$ cat src/rtl/fmap_stream_sequencer.sv
// Feature-map stream sequencer: forwards one frame of source pixels to the line
// buffer, appends the bottom zero-padding rows, then waits for the window count.
// Latency: one registered cycle from an accepted pixel to buf_valid/buf_data.
// Backpressure: src_ready is high only in STREAM; there is no backpressure from
// the line buffer side.
// Ports:
//   clk, rstn          clock and synchronous active-low reset
//   start, abort       frame start pulse (IDLE only), synchronous frame abort
//   src_valid/ready    source pixel handshake, src_data carries the pixel word
//   buf_valid/data     pixel strobe and word towards the line buffer
//   win_ready          window-produced strobe from the line buffer
//   win_cnt            windows received in the current frame (saturating)
//   busy, frame_done   not-IDLE status and one-cycle completion pulse
//   drain_err          sticky flag: windows did not arrive within DRAIN_MAX cycles
module fmap_stream_sequencer #(
  parameter int NW        = 32,
  parameter int NH        = 32,
  parameter int KER_SIZE  = 3,
  parameter int PAD       = 1,
  parameter int STRIDE    = 1,
  parameter int DW        = 24,
  parameter int DRAIN_MAX = 256,
  localparam int OW       = (NW + 2 * PAD - KER_SIZE) / STRIDE + 1,
  localparam int OH       = (NH + 2 * PAD - KER_SIZE) / STRIDE + 1,
  localparam int NWIN     = OH * OW,
  localparam int WCW      = $clog2(NWIN + 1)
) (
  input  logic           clk,
  input  logic           rstn,
  input  logic           start,
  input  logic           abort,
  input  logic           src_valid,
  input  logic [DW-1:0]  src_data,
  output logic           src_ready,
  output logic           buf_valid,
  output logic [DW-1:0]  buf_data,
  input  logic           win_ready,
  output logic [WCW-1:0] win_cnt,
  output logic           busy,
  output logic           frame_done,
  output logic           drain_err
);

  localparam int CW   = (NW > 1) ? $clog2(NW) : 1;
  localparam int RW   = $clog2(NH + 1);
  localparam int PADN = PAD * NW;
  localparam int PCW  = (PADN > 1) ? $clog2(PADN) : 1;
  localparam int DCW  = $clog2(DRAIN_MAX + 1);

  if (OW < 1 || OH < 1) begin : g_bad_geometry
    $error("fmap_stream_sequencer: output frame is empty (OW=%0d OH=%0d)", OW, OH);
  end
  if (KER_SIZE != 2 && KER_SIZE != 3 && KER_SIZE != 5 && KER_SIZE != 7) begin : g_bad_kernel
    $error("fmap_stream_sequencer: KER_SIZE=%0d is not one of 2, 3, 5, 7", KER_SIZE);
  end
  if (DRAIN_MAX < 1) begin : g_bad_drain
    $error("fmap_stream_sequencer: DRAIN_MAX must be at least 1");
  end

  typedef enum logic [2:0] {
    S_IDLE,
    S_STREAM,
    S_PAD_BOTTOM,
    S_DRAIN,
    S_DONE
  } state_t;

  state_t         state, state_nxt;
  logic [CW-1:0]  col;
  logic [RW-1:0]  row;
  logic [PCW-1:0] pad_cnt;
  logic [DCW-1:0] drain_cnt;

  logic           accept;
  logic           last_px;
  logic           pad_last;
  logic           drain_last;
  logic           win_inc;
  logic [WCW-1:0] win_cnt_sum;
  logic           start_frame;
  logic           drain_to;

  assign src_ready  = (state == S_STREAM);
  assign busy       = (state != S_IDLE);
  assign frame_done = (state == S_DONE);

  assign accept     = src_valid && src_ready;
  assign last_px    = (row == RW'(NH - 1)) && (col == CW'(NW - 1));
  assign pad_last   = (pad_cnt == PCW'(PADN - 1));
  assign drain_last = (drain_cnt == DCW'(DRAIN_MAX - 1));

  // Window count saturates at the frame total; the sum is what DRAIN tests so
  // a window arriving in the same cycle completes the frame immediately.
  assign win_inc     = busy && win_ready && (win_cnt != WCW'(NWIN));
  assign win_cnt_sum = win_cnt + WCW'(win_inc);

  always_ff @(posedge clk) begin
    if (!rstn) begin
      state <= S_IDLE;
    end else begin
      state <= state_nxt;
    end
  end

  always_comb begin
    state_nxt   = state;
    start_frame = 1'b0;
    drain_to    = 1'b0;
    case (state)
      S_IDLE: begin
        if (start) begin
          state_nxt   = S_STREAM;
          start_frame = 1'b1;
        end
      end
      S_STREAM: begin
        if (accept && last_px) begin
          state_nxt = (PAD > 0) ? S_PAD_BOTTOM : S_DRAIN;
        end
      end
      S_PAD_BOTTOM: begin
        if (pad_last) begin
          state_nxt = S_DRAIN;
        end
      end
      S_DRAIN: begin
        // Completion wins over a timeout landing in the same cycle.
        if (win_cnt_sum == WCW'(NWIN)) begin
          state_nxt = S_DONE;
        end else if (drain_last) begin
          state_nxt = S_DONE;
          drain_to  = 1'b1;
        end
      end
      S_DONE: begin
        state_nxt = S_IDLE;
      end
      default: begin
        state_nxt = S_IDLE;
      end
    endcase
    if (abort) begin
      state_nxt   = S_IDLE;
      start_frame = 1'b0;
      drain_to    = 1'b0;
    end
  end

  always_ff @(posedge clk) begin
    if (!rstn) begin
      buf_valid <= 1'b0;
      buf_data  <= '0;
      col       <= '0;
      row       <= '0;
      pad_cnt   <= '0;
      drain_cnt <= '0;
      win_cnt   <= '0;
      drain_err <= 1'b0;
    end else begin
      // Pixel path: registered copy of the accepted pixel, or zeros while
      // emitting bottom padding; data holds when nothing is emitted.
      buf_valid <= 1'b0;
      if (!abort) begin
        if (accept) begin
          buf_valid <= 1'b1;
          buf_data  <= src_data;
        end else if (state == S_PAD_BOTTOM) begin
          buf_valid <= 1'b1;
          buf_data  <= '0;
        end
      end

      if (start_frame) begin
        col       <= '0;
        row       <= '0;
        pad_cnt   <= '0;
        drain_cnt <= '0;
        win_cnt   <= '0;
        drain_err <= 1'b0;
      end else begin
        if (accept && !abort) begin
          if (col == CW'(NW - 1)) begin
            col <= '0;
            row <= row + 1'b1;
          end else begin
            col <= col + 1'b1;
          end
        end
        if (state == S_PAD_BOTTOM) begin
          pad_cnt <= pad_last ? '0 : pad_cnt + 1'b1;
        end
        if (state == S_DRAIN) begin
          drain_cnt <= drain_cnt + 1'b1;
        end
        if (win_inc) begin
          win_cnt <= win_cnt + 1'b1;
        end
        if (drain_to) begin
          drain_err <= 1'b1;
        end
      end
    end
  end

endmodule

$ cat config.mk
export PLATFORM = ihp-sg13g2
export DESIGN_NAME = fmap_stream_sequencer
export DESIGN_NICKNAME = d
export VERILOG_FILES = /design/src/rtl/fmap_stream_sequencer.sv
export SDC_FILE = /design/constraint.sdc
export NUM_CORES = 1
export LEC_CHECK = 0
export BUFFER_PORTS_ARGS = -buffer_cell sg13g2_buf_1
export CAP_MARGIN = 25
export CORE_AREA = 20 20 129 132
export DETAILED_ROUTE_END_ITERATION = 10
export DIE_AREA = 0 0 149 152
export MAX_ROUTING_LAYER = Metal4
export PLACE_DENSITY = 0.75
export RECOVER_POWER = 50
export SYNTH_ARGS = -nofsm -noshare
export SYNTH_HDL_FRONTEND = slang
export SYNTH_SLANG_ARGS = --single-unit
$ cat constraint.sdc
create_clock -name clk -period 3.7 [get_ports clk]
set_input_delay 0.74 -clock clk [delete_from_list [all_inputs] [get_ports clk]]
set_output_delay 0.74 -clock clk [all_outputs]
set_load 0.01 [all_outputs]
# ---- Yosys cells after proc, flatten, opt, wreduce, memory -nomap -nowiden
# Cells that the tools add are included.
dict set report classes {
  n_eq_ne 14
  muxes 19
  n_addsub 6
  n_bitwise 2
  n_reduce_logical 15
}
# operator n
set op_table {}
lappend op_table {{two-way mux 24 bit} 2}
lappend op_table {{two-way mux 3 bit} 5}
lappend op_table {{one-hot mux 3 bit (4 select lines)} 1}
lappend op_table {{adder 11 x 1 -> 11 bit} 1}
lappend op_table {{adder 11 x 1 -> 11 bit (second input constant)} 1}
lappend op_table {{equality test 11 bit (second input constant)} 1}
lappend op_table {{inequality test 11 bit (second input constant)} 1}
lappend op_table {{adder 5 x 1 -> 5 bit (second input constant)} 2}
lappend op_table {{equality test 5 bit (second input constant)} 2}
lappend op_table {{two-way mux 5 bit} 2}
lappend op_table {{adder 9 x 1 -> 9 bit (second input constant)} 1}
lappend op_table {{equality test 9 x 8 -> 1 bit (second input constant)} 1}
lappend op_table {{two-way mux 1 bit} 9}
lappend op_table {{adder 6 x 1 -> 6 bit (second input constant)} 1}
lappend op_table {{equality test 3 x 2 -> 1 bit (second input constant)} 2}
lappend op_table {{equality test 6 x 5 -> 1 bit (second input constant)} 1}
lappend op_table {{logical AND 1 bit} 6}
lappend op_table {{inequality test 2 bit (second input constant)} 2}
lappend op_table {{AND reduction 2 bit} 2}
lappend op_table {{AND reduction 4 bit} 1}
lappend op_table {{OR reduction 2 bit} 2}
lappend op_table {{equality test 3 x 1 -> 1 bit (second input constant)} 1}
lappend op_table {{equality test 3 bit (second input constant)} 1}
lappend op_table {{zero test 3 bit} 1}
lappend op_table {{other kinds (6)} 7}
dict set report word_totals {
  elab_cells 65
  register_bits 65
  out_inout_bits 40
}

# ---- Depth between registers and ports, before layout
# Gate-level depths: netlist of run 1.
dict set report logic_depth {
  depth_word 8
  ltp_mapped 9
  mapped_depth_nobuf 6
}

# ---- Least setup slack after synthesis of run 1
# No wires, ideal clock.
dict set report synth_path {
  path_kind {input port to flip-flop}
  start {input src_valid}
  end {register row[4]}
  path_slack_ns 2.049
  n_path_buf 0
  setup_ns 0.124
  t_arrival_ns 1.527
  required_time_ns 3.576
  path_stages 6
  path_cell_list {nand3b_1 -> nor4_2 -> and3_1 -> and3_1 -> xnor2_1 -> nor2_1}
}
dict set report synth_between {
  elab_chain_len 3
}
# item line_no
set synth_rtl {}
lappend synth_rtl {{start, declared} 32} ;# input logic src_valid,
lappend synth_rtl {{logical AND 1 bit} 87} ;# assign accept = src_valid && src_ready;
lappend synth_rtl {{logical AND 1 bit} 181} ;# if (accept && !abort) begin
lappend synth_rtl {{AND reduction 2 bit (no source line)} --}
lappend synth_rtl {{end signal, assigned} 184} ;# row <= row + 1'b1;
lappend synth_rtl {{end, declared} 70} ;# logic [RW-1:0] row;
# No other way between the ends.
# A chain may end at the register's enable or synchronous reset.

# ---- Worst setup path after layout of run 1
dict set report layout_path {
  start {register state[1]}
  end {output busy}
}
dict set report layout_between {
  elab_chain_len 1
}
# item line_no
set layout_rtl {}
lappend layout_rtl {{start, declared} 68} ;# state_t state, state_nxt;
lappend layout_rtl {{start signal, assigned} 101} ;# state <= state_nxt;
lappend layout_rtl {{nonzero test 3 bit} 84} ;# assign busy = (state != S_IDLE);
lappend layout_rtl {{end, declared} 39} ;# output logic busy,
# No other way between the ends.

==> impl_metrics.json, run 1 <==
{
  "grt_pass1_vias": 2792,
  "outcome": "finished with violations",
  "finalCoreUtilization_pct": 62.3,
  "rsz0062_at_grt": "no",
  "initial_core_util_pct": 50.0,
  "worstSetupPathType": "flop to output pin",
  "fin_worst_skew_ps": 3.26,
  "grt_max_degree": 17,
  "synth_xor_area_share_pct": 9.10,
  "finalWirelength_um": 10400,
  "cap_violations": 0,
  "cts_tree": "done",
  "r2r_slack_ps": 2240,
  "routedWlPerCell_um": 20.9,
  "critPathMaxFanout": 7,
  "synth_simple_gate_area_share_pct": 23.6,
  "fin_crit_sh_pct": 47.9,
  "synth_seq_cells": 65,
  "layout.cells.non_filler": 497,
  "viasPerCell": 5.21,
  "clk_path_buf_depth": 2,
  "grt_overflow": 0,
  "synthTopCellsByArea": "dfrbpq_1 (55%), nor2_1 (9.1%), xor2_1 (4.8%)",
  "fmax_mhz": 564,
  "power_leakage_nw": 299,
  "min-delay-start": "buf_data[22]",
  "antenna_found_initial": 0,
  "yosysMostFrequentCell": "nor2_1",
  "rr_startpoint": "state[1]",
  "drc": 0,
  "clk_pin_slew_worst_paths_ps": 30,
  "synth_cells": 330,
  "tns_ps": 0,
  "drive_gt1_share_pct": 4.02,
  "slew_viol_final": 0,
  "fp-row-count": 28,
  "dpl.hpwl_um": 8170,
  "ys_seq_area_share_pct": 55.5,
  "area_delta_synth_final_pct": 24.5,
  "grt.total_usage_pct": 8.95,
  "hold_violations": 0,
  "r2r_end": "drain_err",
  "synth_comb_area_leader": "simple AND/OR/NAND/NOR gates",
  "hold_ws_ps": 305,
  "period_minus_slack_ps": 1770,
  "clkSinkCount": 65,
  "cts_root_buf": "buf_4",
  "netlist_area_um2": 5740,
  "finalNetCount": 514,
  "antenna_left": 0,
  "core_area_um2": 11500,
  "failed_checks": "fanout limit",
  "yosys.area.top_type": "dfrbpq_1",
  "post-cts-setup-buffers": 0,
  "finalSetupViolations": 0,
  "clk_latency_ps": 330,
  "hp-class": "flop to flop",
  "worst_slew_pin_slew_ps": 370,
  "relSlewSlack_pct": 85.2,
  "firstDrtPassIters": 4,
  "powerDensity_nw_per_um2": 217,
  "cp.required_ps": 2960,
  "synthMuxAreaShare_pct": 0,
  "grt_first_pass_wirelength_um": 16700,
  "hold_buffers": 0,
  "ys.warnings.count": 1,
  "io_buffer_count": 69,
  "ys_types": 32,
  "worstPathArrival_ps": 1030,
  "place_congestion": 0.611,
  "start_kind": "flop",
  "dr_total_vias": 2591,
  "die_area_um2": 22600,
  "antennaDiodeCount": 0,
  "worst_ir_drop_vdd_mv": 1.73,
  "ys.flop_type": "dfrbpq_1",
  "r2r_cells": 7,
  "postCtsResizedCells": 0,
  "synth.top_cells.by_count": "nor2_1 (72), dfrbpq_1 (65), a22oi_1 (24), nand2_1 (24), xor2_1 (19)",
  "netlist.area_leader.share_pct": 55.5,
  "drt_iter0_drc": 130,
  "syn_area_per_cell_um2": 17.4,
  "die_h_um": 152,
  "cts_buffers": 17,
  "io_pins": 70,
  "taps": 0,
  "whs_endpoint": "buf_data[22]",
  "die_x_um": 149,
  "crit_path_end_kind": "output pin",
  "dp.cells": 465,
  "ctsHtreeMaxLevel": 4,
  "synth_compound_area_share_pct": 8.39,
  "drv_fanout": 1,
  "hold_depth": 2
}
[state kept, by name (all words and copies together) (netlist names)]
name,count
buf_data,24
buf_valid,1
col,5
drain_cnt,9
drain_err,1
pad_cnt,5
row,6
state,3
win_cnt,11
[layout make-up]
| cell class | count | area, µm² |
|---|---|---|
| clock buffers | 17 | 392 |
| clock inverters | 15 | 81.6 |
| fillers | 603 | 4330 |
| inverters | 11 | 59.9 |
| multi-input cells | 239 | 2340 |
| flip-flops and latches | 65 | 3180 |
| tie cells | 65 | 472 |
| repair buffers | 85 | 617 |
[cells in the final DEF, fill, tap and decap left out]
cell type / Yosys / layout
a21o_1: 2 / 2
nand2b_1: 3 / 3
or2_1: 5 / 5
or4_1: 1 / 1
nor3_1: 9 / 9
inv_1: 11 / 26
o21ai_1: 10 / 10
tiehi: 1 / 65
xor2_1: 19 / 19
nand3b_1: 2 / 2
buf_8: 1 / 16
a221oi_1: 1 / 1
or2_2: 1 / 1
nand4_1: 9 / 9
nor3_2: 1 / 1
nor4_1: 4 / 5
and3_1: 5 / 5
nand3_1: 7 / 7
a22oi_1: 24 / 24
or3_1: 3 / 3
buf_1: 11 / 85
a21oi_1: 10 / 10
and2_1: 4 / 4
nor2_1: 72 / 73
buf_4: 2 / 1
and4_1: 3 / 3
or4_2: 1 / 1
nand2_1: 24 / 24
dfrbpq_1: 65 / 65
xnor2_1: 17 / 17
[kinds of logic after synthesis]
group                     Yosys count
AOI/OAI and AO/OA                  47
xor gates and xnor gates           36
buffers and inverters              25
DFF                                65
other                               1
and+or+nand+nor                   156
[where the power goes]
group | internal, W | switching (W)
registers | 0.000957 | 0.00000265
clock network | 0.000338 | 0.000207
logic | 0.0000147 | 0.0000332
total | 0.00131 | 0.000242
[metal layers]
metal   global-route usage (%)  up-vias  wire (µm)
Metal5                       -        -          0
Metal3                    11.0       30       5110
Metal2                    15.3     1124       5130
Metal4                  0.0199        0        136
Metal1                       -     1437          -
[worst max-delay path, cell delays in order (launching register included)]
cell,delay [ps]
dfrbpq_1,200
buf_1,140
or3_1,250
buf_1,120
[per-stage QoR]
step / worst slack [ps] / total power (W) / instance area, µm²
after floorplan: 2050 / 0.000999 / 6210
after global placement: 1850 / 0.00102 / 6690
after detailed placement: 1800 / 0.00102 / 6690
after CTS: 1920 / 0.00156 / 7170
after global routing: 1850 / 0.00161 / 7150
final: 1930 / 0.00155 / 7150
[worst max path at each step]
stage | from | to | cells past startpoint
2_1_floorplan | src_valid | row[4] | 6
3_3_place_gp | abort | buf_data[6] | 8
3_5_place_dp | abort | buf_data[7] | 8
4_1_cts | state[1] | busy | 3
5_1_grt | state[1] | busy | 3
6_report | state[1] | busy | 3
No activity file was read; power rests on OpenSTA's default activity.
==> run 2, diff against run 1 <==
clock period = 1.7 ns   (was 3.7 ns; I/O delays follow)
==> impl_metrics.json, run 2 (synthesis results as in run 1) <==
{
  "outcome": "finished with violations",
  "failed_checks": "fanout limit",
  "dr_total_vias": 2615,
  "start_kind": "flop",
  "ctsHtreeMaxLevel": 4,
  "drv_fanout": 1,
  "fin_crit_sh_pct": 84.8,
  "routedWlPerCell_um": 20.2,
  "layout_commonest_cell": "buf_1",
  "powerDensity_nw_per_um2": 470,
  "fin_worst_skew_ps": 3.16,
  "slew_viol_final": 0,
  "io_buffer_count": 69,
  "clk_path_buf_depth": 2,
  "rsz0062_at_grt": "no",
  "core_area_um2": 11500,
  "postCtsResizedCells": 0,
  "fill_cells": 605,
  "p_total_w": 0.00337,
  "wl_metal2_um": 4920,
  "antennaDiodeCount": 0,
  "worst_slew_pin_slew_ps": 277,
  "rr_startpoint": "win_cnt[2]",
  "finalCoreUtilization_pct": 62.5,
  "clk_pin_slew_worst_paths_ps": 30,
  "grt_first_pass_wirelength_um": 16100,
  "hp-class": "input pin to flop",
  "clk_latency_ps": 330,
  "routed-wl-metal3_um": 4950,
  "power_leakage_nw": 299,
  "final_cell_mix": "buf_1 (87), nor2_1 (73), dfrbpq_1 (65), tiehi (65), inv_1 (26)",
  "largest_register_ffs": 24,
  "period_minus_slack_ps": 1440,
  "crit_start": "win_cnt[2]",
  "viasPerCell": 5.24,
  "place_area_um2": 6710,
  "antenna_left": 0,
  "finalWirelength_um": 10100,
  "dpl.hpwl_um": 8010,
  "grt.total_usage_pct": 8.60,
  "dr_wl_metal4_um": 204,
  "die_h_um": 152,
  "drt_iter0_drc": 117,
  "drive_gt1_share_pct": 4.21,
  "grt_pass1_vias": 2719,
  "initial_core_util_pct": 50.0,
  "critPathMaxFanout": 7,
  "taps": 0,
  "grt_max_degree": 17,
  "finalSetupViolations": 0,
  "cts_root_buf": "buf_4",
  "cap_violations": 0,
  "tns_ps": 0,
  "antenna_found_initial": 0,
  "cts_tree": "done",
  "fp-row-count": 28,
  "finalNetCount": 516,
  "hold_violations": 0,
  "min-delay-start": "src_data[15]",
  "place_congestion": 0.618,
  "area_delta_synth_final_pct": 25.0,
  "worst_ir_drop_vdd_mv": 4.07,
  "relSlewSlack_pct": 89.0,
  "post-cts-setup-buffers": 0,
  "die_x_um": 149,
  "die_area_um2": 22600,
  "hold_buffers": 0,
  "clkSinkCount": 65,
  "crit_path_end_kind": "flop",
  "cp.required_ps": 1910,
  "cts_buffers": 17,
  "fmax_mhz": 694,
  "hold_depth": 3,
  "grt_overflow": 0,
  "top_regs": "buf_data x24, win_cnt x11, drain_cnt x9",
  "drc": 0,
  "top_register": "buf_data",
  "r2r_cells": 6,
  "worstSetupPathType": "flop to flop",
  "worstPathArrival_ps": 1650,
  "design_area_um2": 7180,
  "firstDrtPassIters": 4,
  "io_pins": 70
}
run 2: cell types whose count changed in the layout (fill, tap and decap cells not counted), sizes merged:
cell	delta
buf	+2
run 2: per-stage QoR:
step / worst slack [ps] / hold slack [ps] / cells
6_report: 259 / 207 / 499
5_1_grt: 108 / 183 / 499
4_1_cts: 268 / 189 / 499
3_5_place_dp: 284 / 296 / 467
3_3_place_gp: 311 / 291 / 467
2_1_floorplan: 449 / 296 / 394
run 2: final timing paths:
| kind | to | slack, ps |
|---|---|---|
| worst min-delay path | buf_data[15] | 210 |
| worst max-delay path | state[2] | 260 |
| worst min register to register | buf_data[21] | 310 |
| worst max register to register | state[2] | 260 |
run 2: where the power goes:
group          internal [W]  switching [W]
logic             0.0000325      0.0000710
clock network      0.000734       0.000443
registers           0.00208     0.00000566
total               0.00285       0.000520
run 2: final cells by class:
| type | instances | area, µm² | area share (%) |
|---|---|---|---|
| multi-input combinational | 239 | 2360 | 32.8 |
| clock buffer | 17 | 392 | 5.46 |
| tie | 65 | 472 | 6.57 |
| sequential | 65 | 3180 | 44.4 |
| clock inverter | 15 | 81.6 | 1.14 |
| timing repair buffer | 87 | 631 | 8.80 |
| inverter | 11 | 59.9 | 0.834 |
run 2: critical path, cell delays in order, from the launching register on:
cell and delay [ps]:
dfrbpq_1 260, nand4_1 290, nor3_2 220, a221oi_1 200
nor4_1 200, o21ai_1 80, a21oi_1 80
run 2: per-layer routing:
metal | part of all wire (%) | vias up | GRT usage [%]
Metal5 | 0 | - | -
Metal4 | 2.0 | 0 | 0.139
Metal3 | 49 | 37 | 10.6
Metal2 | 49 | 1139 | 14.5
Metal1 | - | 1439 | -
==> run 3, diff against run 2 <==
PLACE_DENSITY = 0.78   (was 0.75)
clock period = 1.3 ns   (was 1.7 ns; I/O delays follow)
==> impl_metrics.json, run 3 (synthesis results as in run 1) <==
{
  "start_kind": "flop",
  "antenna_found_initial": 0,
  "worstSetupPathType": "flop to flop",
  "top_regs": "buf_data x24, win_cnt x11, drain_cnt x9",
  "die_x_um": 149,
  "hold_buffers": 0,
  "clk_path_buf_depth": 2,
  "regArea_um2": 3190,
  "r2r_end": "state[1]",
  "finalWirelength_um": 10300,
  "cp_common_cell": "a21oi_1",
  "r2r_slack_ps": 60,
  "finalSetupViolations": 0,
  "area_delta_synth_final_pct": 29.0,
  "r2r_cells": 6,
  "grt_first_pass_wirelength_um": 16400,
  "grt.total_usage_pct": 8.73,
  "clkSinkCount": 65,
  "antennaDiodeCount": 0,
  "failed_checks": "fanout limit",
  "die_h_um": 152,
  "rr_startpoint": "state[1]",
  "cp_slowest_cell": "or3_2",
  "cts_buffers": 17,
  "cts_tree": "done",
  "hold_violations": 0,
  "drc": 0,
  "layout_commonest_cell": "buf_1",
  "routedWlPerCell_um": 19.9,
  "io_buffer_count": 69,
  "worst_ir_drop_vdd_mv": 9.42,
  "whs_endpoint": "buf_data[22]",
  "core_area_um2": 11500,
  "hold_depth": 3,
  "grt_overflow": 0,
  "cp.required_ps": 1510,
  "fin_worst_skew_ps": 3.66,
  "drv_fanout": 1,
  "firstDrtPassIters": 4,
  "io_pins": 70,
  "place_congestion": 0.639,
  "final_cell_mix": "buf_1 (96), nor2_1 (72), tiehi (65), dfrbpq_1 (64), inv_1 (26)",
  "largest_register_ffs": 24,
  "fill_cells": 576,
  "worst_slew_pin_slew_ps": 269,
  "critPathMaxFanout": 7,
  "period_minus_slack_ps": 1240,
  "slew_viol_final": 0,
  "drt_iter0_drc": 128,
  "grt_pass1_vias": 2804,
  "rsz0062_at_grt": "no",
  "grt_max_degree": 17,
  "cap_violations": 0,
  "tns_ps": 0,
  "finalNetCount": 536,
  "drive_gt1_share_pct": 7.51,
  "min-delay-start": "src_data[22]",
  "clk_pin_slew_worst_paths_ps": 30,
  "ctsHtreeMaxLevel": 4,
  "dpl.hpwl_um": 8230,
  "worstPathArrival_ps": 1450,
  "dr_total_vias": 2667,
  "crit_path_end_kind": "flop",
  "antenna_left": 0,
  "power_leakage_nw": 290,
  "p_total_w": 0.00443,
  "fmax_mhz": 808,
  "initial_core_util_pct": 50.0,
  "outcome": "finished with violations",
  "cts_root_buf": "buf_4",
  "hp-class": "input pin to flop",
  "crit_path_cell_trace": "or3_2 -> and2_2 -> or4_2 -> a21oi_1 -> nand2b_1 -> a21oi_1",
  "relSlewSlack_pct": 89.3,
  "die_area_um2": 22600,
  "taps": 0,
  "fp-row-count": 28,
  "multi_input_area_um2": 2380,
  "top_register": "buf_data",
  "cp_slowest_stage_delay_ps": 240,
  "viasPerCell": 5.14,
  "powerDensity_nw_per_um2": 598,
  "clk_latency_ps": 340,
  "fin_crit_sh_pct": 95.2
}
run 3: cell count changes in the layout (fill, tap and decap cells not counted), sizes merged:
| cell | previous run | this run |
|---|---|---|
| buf | 104 | 124 |
run 3: final cells by class:
cell class	count	share of cell area (%)
sequential	65	43.0
multi-input combinational	239	32.1
timing repair buffer	107	11.3
tie	65	6.37
clock buffer	17	5.29
clock inverter	15	1.10
inverter	11	0.808
run 3: layer usage:
layer   global-route usage (%)  wire length (µm)  vias up
Metal1                       -                 -     1481
Metal2                    14.8              5130     1152
Metal3                    10.8              5030       34
Metal4                       0               170        0
Metal5                       -                 0        -
run 3: critical path: cells and delay by family, from the launching register on:
kind,cells,cell delay [ps]
AO/OA/AOI/OAI,2,180
flip-flops,1,220
AND/OR/NAND/NOR,4,720
run 3: worst max-delay path by stage:
stage	to	cells past startpoint	startpoint
floorplan	state[2]	6	win_cnt[2]
global placement	drain_err	6	state[1]
detailed placement	drain_err	6	state[1]
CTS	drain_err	6	state[1]
global route	drain_err	6	state[1]
finish	state[1]	6	state[1]
run 3: stage by stage:
step | util (%) | setup WS, ps | instance area, µm² | hold WS, ps | instances
after floorplan | - | 80.9 | 6210 | 296 | 394
after global placement | 59.9 | 46.1 | 6880 | 295 | 483
after detailed placement | 59.9 | 34.1 | 6880 | 296 | 483
after CTS | 64.1 | 11.6 | 7360 | 107 | 515
after global routing | 64.5 | 1.05 | 7410 | 102 | 519
final | 64.5 | 61.9 | 7410 | 121 | 519
run 3: timing repair:
action / in CTS / in global routing
cloned: 0 / 0
endpoints found under the setup margin: 1 / 18
resized for setup: 1 / 10
setup buffers: 0 / 4
pin swaps: 0 / 3
run 3: report_power, final:
group,internal [W],switching [W]
clock,0.000962,0.000591
combinational,0.0000524,0.0000986
sequential,0.00272,0.00000595
